<file path="src/rtl/hdmi_aux_receiver_if.sv">
// Aux payload bus into the HDMI aux receiver plus its decoded packet/sample outputs.
// The master side drives slot bits; the slave side is the receiver.
interface hdmi_aux_receiver_if;
  logic        ae;
  logic [4:0]  aux_slot;
  logic        header;
  logic [1:0]  sub0;
  logic [1:0]  sub1;
  logic [1:0]  sub2;
  logic [1:0]  sub3;

  logic        pkt_valid;
  logic [7:0]  pkt_hb0;
  logic [7:0]  pkt_hb1;
  logic [7:0]  pkt_hb2;
  logic        hdr_ecc_ok;
  logic [3:0]  sub_ecc_ok;
  logic        sample_strobe;
  logic [15:0] sample_left;
  logic [15:0] sample_right;
  logic [1:0]  sample_cs;
  logic        block_start;
  logic [1:0]  parity_err;

  modport master (
    output ae, aux_slot, header, sub0, sub1, sub2, sub3,
    input  pkt_valid, pkt_hb0, pkt_hb1, pkt_hb2, hdr_ecc_ok, sub_ecc_ok,
    input  sample_strobe, sample_left, sample_right, sample_cs, block_start, parity_err
  );

  modport slave (
    input  ae, aux_slot, header, sub0, sub1, sub2, sub3,
    output pkt_valid, pkt_hb0, pkt_hb1, pkt_hb2, hdr_ecc_ok, sub_ecc_ok,
    output sample_strobe, sample_left, sample_right, sample_cs, block_start, parity_err
  );
endinterface

</file>
<file path="src/rtl/hdmi_aux_receiver.sv">
// HDMI data-island aux packet receiver: slot deserializer, serial BCH check per block,
// and 2-channel audio sample decode for packet type 0x02.
module hdmi_aux_receiver (
  input  logic              clk,
  input  logic              reset,
  hdmi_aux_receiver_if.slave aux
);

  function automatic logic [7:0] ecc_step(input logic [7:0] ecc, input logic d);
    logic fb;
    fb = ecc[0] ^ d;
    return (ecc >> 1) ^ (fb ? 8'h83 : 8'h00);
  endfunction

  logic [4:0]  exp_slot_q, exp_slot_d;
  logic [31:0] hdr_sr_q, hdr_sr_d;
  logic [63:0] sub_sr_q [4];
  logic [63:0] sub_sr_d [4];
  logic [7:0]  hdr_ecc_q, hdr_ecc_d;
  logic [7:0]  sub_ecc_q [4];
  logic [7:0]  sub_ecc_d [4];

  logic        pkt_valid_q, pkt_valid_d;
  logic [7:0]  pkt_hb0_q, pkt_hb0_d;
  logic [7:0]  pkt_hb1_q, pkt_hb1_d;
  logic [7:0]  pkt_hb2_q, pkt_hb2_d;
  logic        hdr_ecc_ok_q, hdr_ecc_ok_d;
  logic [3:0]  sub_ecc_ok_q, sub_ecc_ok_d;
  logic        sample_strobe_q, sample_strobe_d;
  logic [15:0] sample_left_q, sample_left_d;
  logic [15:0] sample_right_q, sample_right_d;
  logic [1:0]  sample_cs_q, sample_cs_d;
  logic        block_start_q, block_start_d;
  logic [1:0]  parity_err_q, parity_err_d;

  logic [1:0]  sub_in [4];
  logic        start, take, done;
  logic        hdr_ok;
  logic [3:0]  sub_ok;
  logic [15:0] left_w, right_w;
  logic [7:0]  vucp_w;

  assign sub_in[0] = aux.sub0;
  assign sub_in[1] = aux.sub1;
  assign sub_in[2] = aux.sub2;
  assign sub_in[3] = aux.sub3;

  // Slot 0 always (re)starts a packet; any other out-of-order slot or an ae drop clears state.
  always_comb begin
    start      = aux.ae && (aux.aux_slot == 5'd0);
    take       = aux.ae && ((aux.aux_slot == exp_slot_q) || start);
    done       = take && (aux.aux_slot == 5'd31);
    exp_slot_d = take ? (aux.aux_slot + 5'd1) : 5'd0;

    hdr_sr_d  = hdr_sr_q;
    sub_sr_d  = sub_sr_q;
    hdr_ecc_d = 8'h00;
    for (int n = 0; n < 4; n++) sub_ecc_d[n] = 8'h00;

    if (take) begin
      hdr_sr_d[aux.aux_slot] = aux.header;
      hdr_ecc_d = start ? 8'h00 : hdr_ecc_q;
      if (aux.aux_slot < 5'd24) hdr_ecc_d = ecc_step(hdr_ecc_d, aux.header);
      for (int n = 0; n < 4; n++) begin
        sub_sr_d[n][{aux.aux_slot, 1'b0} +: 2] = sub_in[n];
        sub_ecc_d[n] = start ? 8'h00 : sub_ecc_q[n];
        if (aux.aux_slot < 5'd28) begin
          sub_ecc_d[n] = ecc_step(sub_ecc_d[n], sub_in[n][0]);
          sub_ecc_d[n] = ecc_step(sub_ecc_d[n], sub_in[n][1]);
        end
      end
    end

    // Parity slots never advance the LFSRs, so the held value is final when slot 31 lands.
    hdr_ok = (hdr_ecc_q == hdr_sr_d[31:24]);
    for (int n = 0; n < 4; n++) sub_ok[n] = (sub_ecc_q[n] == sub_sr_d[n][63:56]);

    left_w  = sub_sr_d[0][23:8];
    right_w = sub_sr_d[0][47:32];
    vucp_w  = sub_sr_d[0][55:48];

    pkt_valid_d     = 1'b0;
    sample_strobe_d = 1'b0;
    pkt_hb0_d       = pkt_hb0_q;
    pkt_hb1_d       = pkt_hb1_q;
    pkt_hb2_d       = pkt_hb2_q;
    hdr_ecc_ok_d    = hdr_ecc_ok_q;
    sub_ecc_ok_d    = sub_ecc_ok_q;
    sample_left_d   = sample_left_q;
    sample_right_d  = sample_right_q;
    sample_cs_d     = sample_cs_q;
    block_start_d   = block_start_q;
    parity_err_d    = parity_err_q;

    if (done) begin
      pkt_valid_d  = 1'b1;
      pkt_hb0_d    = hdr_sr_d[7:0];
      pkt_hb1_d    = hdr_sr_d[15:8];
      pkt_hb2_d    = hdr_sr_d[23:16];
      hdr_ecc_ok_d = hdr_ok;
      sub_ecc_ok_d = sub_ok;
      if ((hdr_sr_d[7:0] == 8'h02) && hdr_sr_d[8] && hdr_ok && sub_ok[0]) begin
        sample_strobe_d = 1'b1;
        sample_left_d   = left_w;
        sample_right_d  = right_w;
        sample_cs_d     = {vucp_w[6], vucp_w[2]};
        block_start_d   = hdr_sr_d[20];
        parity_err_d    = {^{right_w, vucp_w[7:4]}, ^{left_w, vucp_w[3:0]}};
      end
    end
  end

  always_ff @(posedge clk or posedge reset) begin
    if (reset) begin
      exp_slot_q      <= 5'd0;
      hdr_sr_q        <= 32'd0;
      hdr_ecc_q       <= 8'h00;
      for (int n = 0; n < 4; n++) begin
        sub_sr_q[n]  <= 64'd0;
        sub_ecc_q[n] <= 8'h00;
      end
      pkt_valid_q     <= 1'b0;
      pkt_hb0_q       <= 8'h00;
      pkt_hb1_q       <= 8'h00;
      pkt_hb2_q       <= 8'h00;
      hdr_ecc_ok_q    <= 1'b0;
      sub_ecc_ok_q    <= 4'h0;
      sample_strobe_q <= 1'b0;
      sample_left_q   <= 16'h0000;
      sample_right_q  <= 16'h0000;
      sample_cs_q     <= 2'b00;
      block_start_q   <= 1'b0;
      parity_err_q    <= 2'b00;
    end else begin
      exp_slot_q      <= exp_slot_d;
      hdr_sr_q        <= hdr_sr_d;
      hdr_ecc_q       <= hdr_ecc_d;
      for (int n = 0; n < 4; n++) begin
        sub_sr_q[n]  <= sub_sr_d[n];
        sub_ecc_q[n] <= sub_ecc_d[n];
      end
      pkt_valid_q     <= pkt_valid_d;
      pkt_hb0_q       <= pkt_hb0_d;
      pkt_hb1_q       <= pkt_hb1_d;
      pkt_hb2_q       <= pkt_hb2_d;
      hdr_ecc_ok_q    <= hdr_ecc_ok_d;
      sub_ecc_ok_q    <= sub_ecc_ok_d;
      sample_strobe_q <= sample_strobe_d;
      sample_left_q   <= sample_left_d;
      sample_right_q  <= sample_right_d;
      sample_cs_q     <= sample_cs_d;
      block_start_q   <= block_start_d;
      parity_err_q    <= parity_err_d;
    end
  end

  assign aux.pkt_valid     = pkt_valid_q;
  assign aux.pkt_hb0       = pkt_hb0_q;
  assign aux.pkt_hb1       = pkt_hb1_q;
  assign aux.pkt_hb2       = pkt_hb2_q;
  assign aux.hdr_ecc_ok    = hdr_ecc_ok_q;
  assign aux.sub_ecc_ok    = sub_ecc_ok_q;
  assign aux.sample_strobe = sample_strobe_q;
  assign aux.sample_left   = sample_left_q;
  assign aux.sample_right  = sample_right_q;
  assign aux.sample_cs     = sample_cs_q;
  assign aux.block_start   = block_start_q;
  assign aux.parity_err    = parity_err_q;

endmodule

</file>
<file path="src/flat_wrapper.sv">
// flat-port wrapper written by rule: the top's interface ports become plain ports
module hdmi_aux_receiver_flat 
  (clk, reset, aux_ae, aux_aux_slot, aux_header, aux_sub0, aux_sub1, aux_sub2, aux_sub3, aux_pkt_valid, aux_pkt_hb0, aux_pkt_hb1, aux_pkt_hb2, aux_hdr_ecc_ok, aux_sub_ecc_ok, aux_sample_strobe, aux_sample_left, aux_sample_right, aux_sample_cs, aux_block_start, aux_parity_err);
  hdmi_aux_receiver_if aux_i ();
  input  logic clk;
  input  logic reset;
  input wire logic [$bits(aux_i.ae)-1:0] aux_ae;
  input wire logic [$bits(aux_i.aux_slot)-1:0] aux_aux_slot;
  input wire logic [$bits(aux_i.header)-1:0] aux_header;
  input wire logic [$bits(aux_i.sub0)-1:0] aux_sub0;
  input wire logic [$bits(aux_i.sub1)-1:0] aux_sub1;
  input wire logic [$bits(aux_i.sub2)-1:0] aux_sub2;
  input wire logic [$bits(aux_i.sub3)-1:0] aux_sub3;
  output wire logic [$bits(aux_i.pkt_valid)-1:0] aux_pkt_valid;
  output wire logic [$bits(aux_i.pkt_hb0)-1:0] aux_pkt_hb0;
  output wire logic [$bits(aux_i.pkt_hb1)-1:0] aux_pkt_hb1;
  output wire logic [$bits(aux_i.pkt_hb2)-1:0] aux_pkt_hb2;
  output wire logic [$bits(aux_i.hdr_ecc_ok)-1:0] aux_hdr_ecc_ok;
  output wire logic [$bits(aux_i.sub_ecc_ok)-1:0] aux_sub_ecc_ok;
  output wire logic [$bits(aux_i.sample_strobe)-1:0] aux_sample_strobe;
  output wire logic [$bits(aux_i.sample_left)-1:0] aux_sample_left;
  output wire logic [$bits(aux_i.sample_right)-1:0] aux_sample_right;
  output wire logic [$bits(aux_i.sample_cs)-1:0] aux_sample_cs;
  output wire logic [$bits(aux_i.block_start)-1:0] aux_block_start;
  output wire logic [$bits(aux_i.parity_err)-1:0] aux_parity_err;
  assign aux_i.ae = aux_ae;
  assign aux_i.aux_slot = aux_aux_slot;
  assign aux_i.header = aux_header;
  assign aux_i.sub0 = aux_sub0;
  assign aux_i.sub1 = aux_sub1;
  assign aux_i.sub2 = aux_sub2;
  assign aux_i.sub3 = aux_sub3;
  assign aux_pkt_valid = aux_i.pkt_valid;
  assign aux_pkt_hb0 = aux_i.pkt_hb0;
  assign aux_pkt_hb1 = aux_i.pkt_hb1;
  assign aux_pkt_hb2 = aux_i.pkt_hb2;
  assign aux_hdr_ecc_ok = aux_i.hdr_ecc_ok;
  assign aux_sub_ecc_ok = aux_i.sub_ecc_ok;
  assign aux_sample_strobe = aux_i.sample_strobe;
  assign aux_sample_left = aux_i.sample_left;
  assign aux_sample_right = aux_i.sample_right;
  assign aux_sample_cs = aux_i.sample_cs;
  assign aux_block_start = aux_i.block_start;
  assign aux_parity_err = aux_i.parity_err;
  hdmi_aux_receiver u_core (.clk(clk), .reset(reset), .aux(aux_i));
endmodule
</file>
<file path="config.mk">
export PLATFORM = asap7
export DESIGN_NAME = hdmi_aux_receiver_flat
export DESIGN_NICKNAME = d
export VERILOG_FILES = /design/src/rtl/hdmi_aux_receiver_if.sv /design/src/rtl/hdmi_aux_receiver.sv /design/src/flat_wrapper.sv
export SDC_FILE = /design/constraint.sdc
export NUM_CORES = 1
export LEC_CHECK = 0
export BUFFER_PORTS_ARGS = -buffer_cell BUFx4_ASAP7_75t_R
export CAP_MARGIN = 40
export CORE_MARGIN = 1.2
export CORE_UTILIZATION = 57
export CORNER = TC
export CTS_BUF_LIST = BUFx8_ASAP7_75t_R
export CTS_CLUSTER_SIZE = 12
export DETAILED_ROUTE_END_ITERATION = 16
export PLACE_DENSITY = 0.8
export SETUP_SLACK_MARGIN = 50.0
export SKIP_LAST_GASP = 1
export SLEW_MARGIN = 0
export SYNTH_ARGS = -nofsm -noshare
export SYNTH_HDL_FRONTEND = slang
export SYNTH_SLANG_ARGS = --single-unit
</file>
<file path="constraint.sdc">
# times in ps, capacitances in fF
create_clock -name clk -period 695 [get_ports clk]
set_input_delay 104.25 -clock clk [delete_from_list [all_inputs] [get_ports clk]]
set_output_delay 104.25 -clock clk [all_outputs]
set_load 1 [all_outputs]
</file>
==> run metrics <==
via count=around 12k; clk_skew=4.77 ps; Syn Std Cell Area=174 um^2; Max Transition Viols Final=0; Synth Register Bits=about 220; FF/Latch Area=81.5 um^2; top cells by count, synth=DFFASRHQNx1, NAND2x1, OA21x2; TNS Setup=0 ps; P_leak=167 nW; Iter 0 DRT Violations=383; Peak Freq=1620 MHz; most area-hungry cell type in the Yosys netlist=DFFASRHQNx1; layout cell share with drive strength beyond 1=32.0%; Yosys warning total=1; total grt overflow=0; RSZ-0062 raised after global routing=no; Core ar.=300 um^2; I/O pins=85; sequential share of the synthesized area=around 47%; max-cap violation count=0; final WL=3.54 mm; RD Place Congestion=0.602; first-pass GRT wire length=between 5 and 6 mm; worst skew pair latency=82 ps; post-route cell area=around 200 um^2; Worst slew margin=27.7%; quantity of hold-fixing buffers added after cts=0; gr usage total=10.8%; R2R depth=12; area of the multi-input gates=~79 um^2; DP HPWL=2.53 mm; Resized Gates After CTS=0; Die Y=19.9 um; worst hold path class=input port to asynchronous set/reset pin; Die W=19.9 um; CTS root buf=BUFx8; PD cells=3370 nW/um^2; Worst Tran Pin Value=between 200 and 250 ps; data arrival time of the worst path=679 ps; drt pass-1 iters=4; largest net degree at the start of global routing=120; Finished Layout Cells=1,561; DRC errors left=0; Routed Antenna Nets=0; most common cell in the synthesized netlist=DFFASRHQNx1; DP Area=189 um^2; hold violation total from the final report=0; average cell area after synthesis=approximately 0.15 um^2; Cell Rows=64; clk sinks=215; vias in the first global route=between 10k and 15k; diode count=0; Post-synth top flop=DFFASRHQNx1; placed instance count=1,517; Startpoint Class=input port; maximum vdd ir drop=0.00124 V; FILL cells=roughly 1.5k; Area Growth Syn to Fin=12.8%; PortBufs=84; TritonCTS clock tree=built; Synth cell types=32; Clock Pin Slew Worst Setup and Hold Paths=15 ps; CTS max path bufs=3; post-DR vias/cell=about 7.4; top-area cell type share of the netlist area=between 40% and 50%; Post-CTS Repair Setup Buffers=0; critical path class=input port to flop; initial core utilization=57.9%; Crit. End Element=flop; Post-Synthesis Cells=approximately 1.2k; crit share post-route=88.5%; asr flop ratio synth=100%; run status=completed; Final #Nets=1,435; minimum clock period=615 ps; top fanout value on the critical path=72; final setup fails=0; TritonCTS buffer count=26; die area=395 um^2; drt wl/cell=around 2.3 um; H-tree depth=1; Crit path required time=758 ps; Area contributors post-synth=DFFASRHQNx1, OA21x2, NAND2x1, XNOR2x2, INVx1
sequential cells by signal (all words and copies together), names as in the netlist, 2 cells and up:
register,count
u_core.exp_slot_q,5
u_core.aux.pkt_hb1,8
u_core.aux.sample_right,16
u_core.hdr_sr_q,32
u_core.aux.sub_ecc_ok,4
u_core.aux.pkt_hb0,8
u_core.hdr_ecc_q,8
u_core.aux.parity_err,2
u_core.sub_ecc_q,32
u_core.aux.sample_cs,2
u_core.aux.pkt_hb2,8
u_core.sub_sr_q,70
u_core.aux.sample_left,16
power by group:
group | switching, mW | internal [mW] | total (mW) | leakage (nW)
registers | 0.00302 | 0.283 | 0.286 | 39.4
logic | 0.0515 | 0.0345 | 0.0862 | 120
clock network | 0.127 | 0.163 | 0.289 | 8.21
through the flow:
stage               util (%)  total power [mW]  hold slack [ps]  setup WS [ps]
finish                  65.3             0.662             38.2           79.6
global route            65.3             0.678             37.0           86.9
CTS                     65.1             0.661             55.9            119
detailed placement      63.1             0.377             56.9           38.5
global placement        63.1             0.376             56.6           42.6
floorplan                  -             0.368             53.9            138
final cells by class:
| cell class | count | share of cell area [%] |
|---|---|---|
| inverter | 127 | 2.86 |
| clock buffer | 33 | 2.94 |
| timing repair buffer | 102 | 5.50 |
| tie | 215 | 4.79 |
| tap | 128 | 1.90 |
| clock inverter | 10 | 0.245 |
| sequential | 215 | 41.5 |
| multi-input combinational | 731 | 40.2 |
final timing paths:
kind | from | endpoint | slack (ps)
max | aux_aux_slot[3] | u_core.aux.parity_err[1] | 80
min | reset | u_core.aux.sub_ecc_ok[2] | 38
max reg2reg | u_core.exp_slot_q[1] | u_core.aux.parity_err[1] | 84
min reg2reg | u_core.sub_sr_q[121] | u_core.sub_sr_q[121] | 57
max in group asynchronous | reset | u_core.sub_sr_q[246] | 522
min in group clk | u_core.sub_sr_q[121] | u_core.sub_sr_q[121] | 57
layer usage:
metal  GRT usage [%]  wire length [um]  vias up
M1                 -                 -     4124
M2              26.8              1220     6407
M3              21.5              1740      882
M4              2.34               479      111
M5              2.26               104        2
M6                 0                 0        0
M7                 0                 0        -
cells in the final DEF, fill, tap and decap left out:
cell type | Yosys | layout
AND4x1 | 21 | 21
BUFx8 | 0 | 33
NOR2x1 | 37 | 37
BUFx24 | 0 | 1
OA211x2 | 32 | 32
BUFx4 | 0 | 84
AO32x1 | 3 | 3
OR5x1 | 13 | 13
INVx5 | 0 | 1
INVx1 | 127 | 134
OA31x2 | 6 | 6
XNOR2x2 | 75 | 75
AO21x1 | 56 | 56
AOI21x1 | 21 | 21
AND5x1 | 10 | 10
OR4x1 | 21 | 21
BUFx3 | 8 | 14
OA21x2 | 130 | 130
BUFx10 | 0 | 2
DFFASRHQNx1 | 215 | 215
AND2x2 | 33 | 33
OR3x1 | 37 | 37
OAI21x1 | 13 | 13
XOR2x2 | 27 | 27
BUFx6f | 6 | 1
TIEHIx1 | 1 | 215
AND5x2 | 1 | 1
OR2x2 | 10 | 10
INVx3 | 0 | 1
AOI211x1 | 1 | 1
AND3x1 | 27 | 27
NAND3x1 | 2 | 2
AO31x2 | 6 | 6
INVx2 | 0 | 1
NOR3x1 | 3 | 3
NAND2x1 | 146 | 146
cells by family after synthesis:
kind of cell,after synthesis,synth area share (%)
AO/OA/AOI/OAI,268,16.7
XOR/XNOR,102,9.40
buffers and inverters,220,7.76
flip-flops,215,46.9
other,1,0.0251
AND/OR/NAND/NOR,361,19.2
critical path, stage by stage:
cell     delay, ps
BUFx4           35
XNOR2x2         43
OR4x1           44
BUFx6f          28
OA21x2          57
OR3x1           45
OA21x2          31
OR4x1           43
OR4x1           40
OR4x1           43
BUFx10          32
NAND2x1         32
OA31x2          33
(Power assumes the default switching activity.)
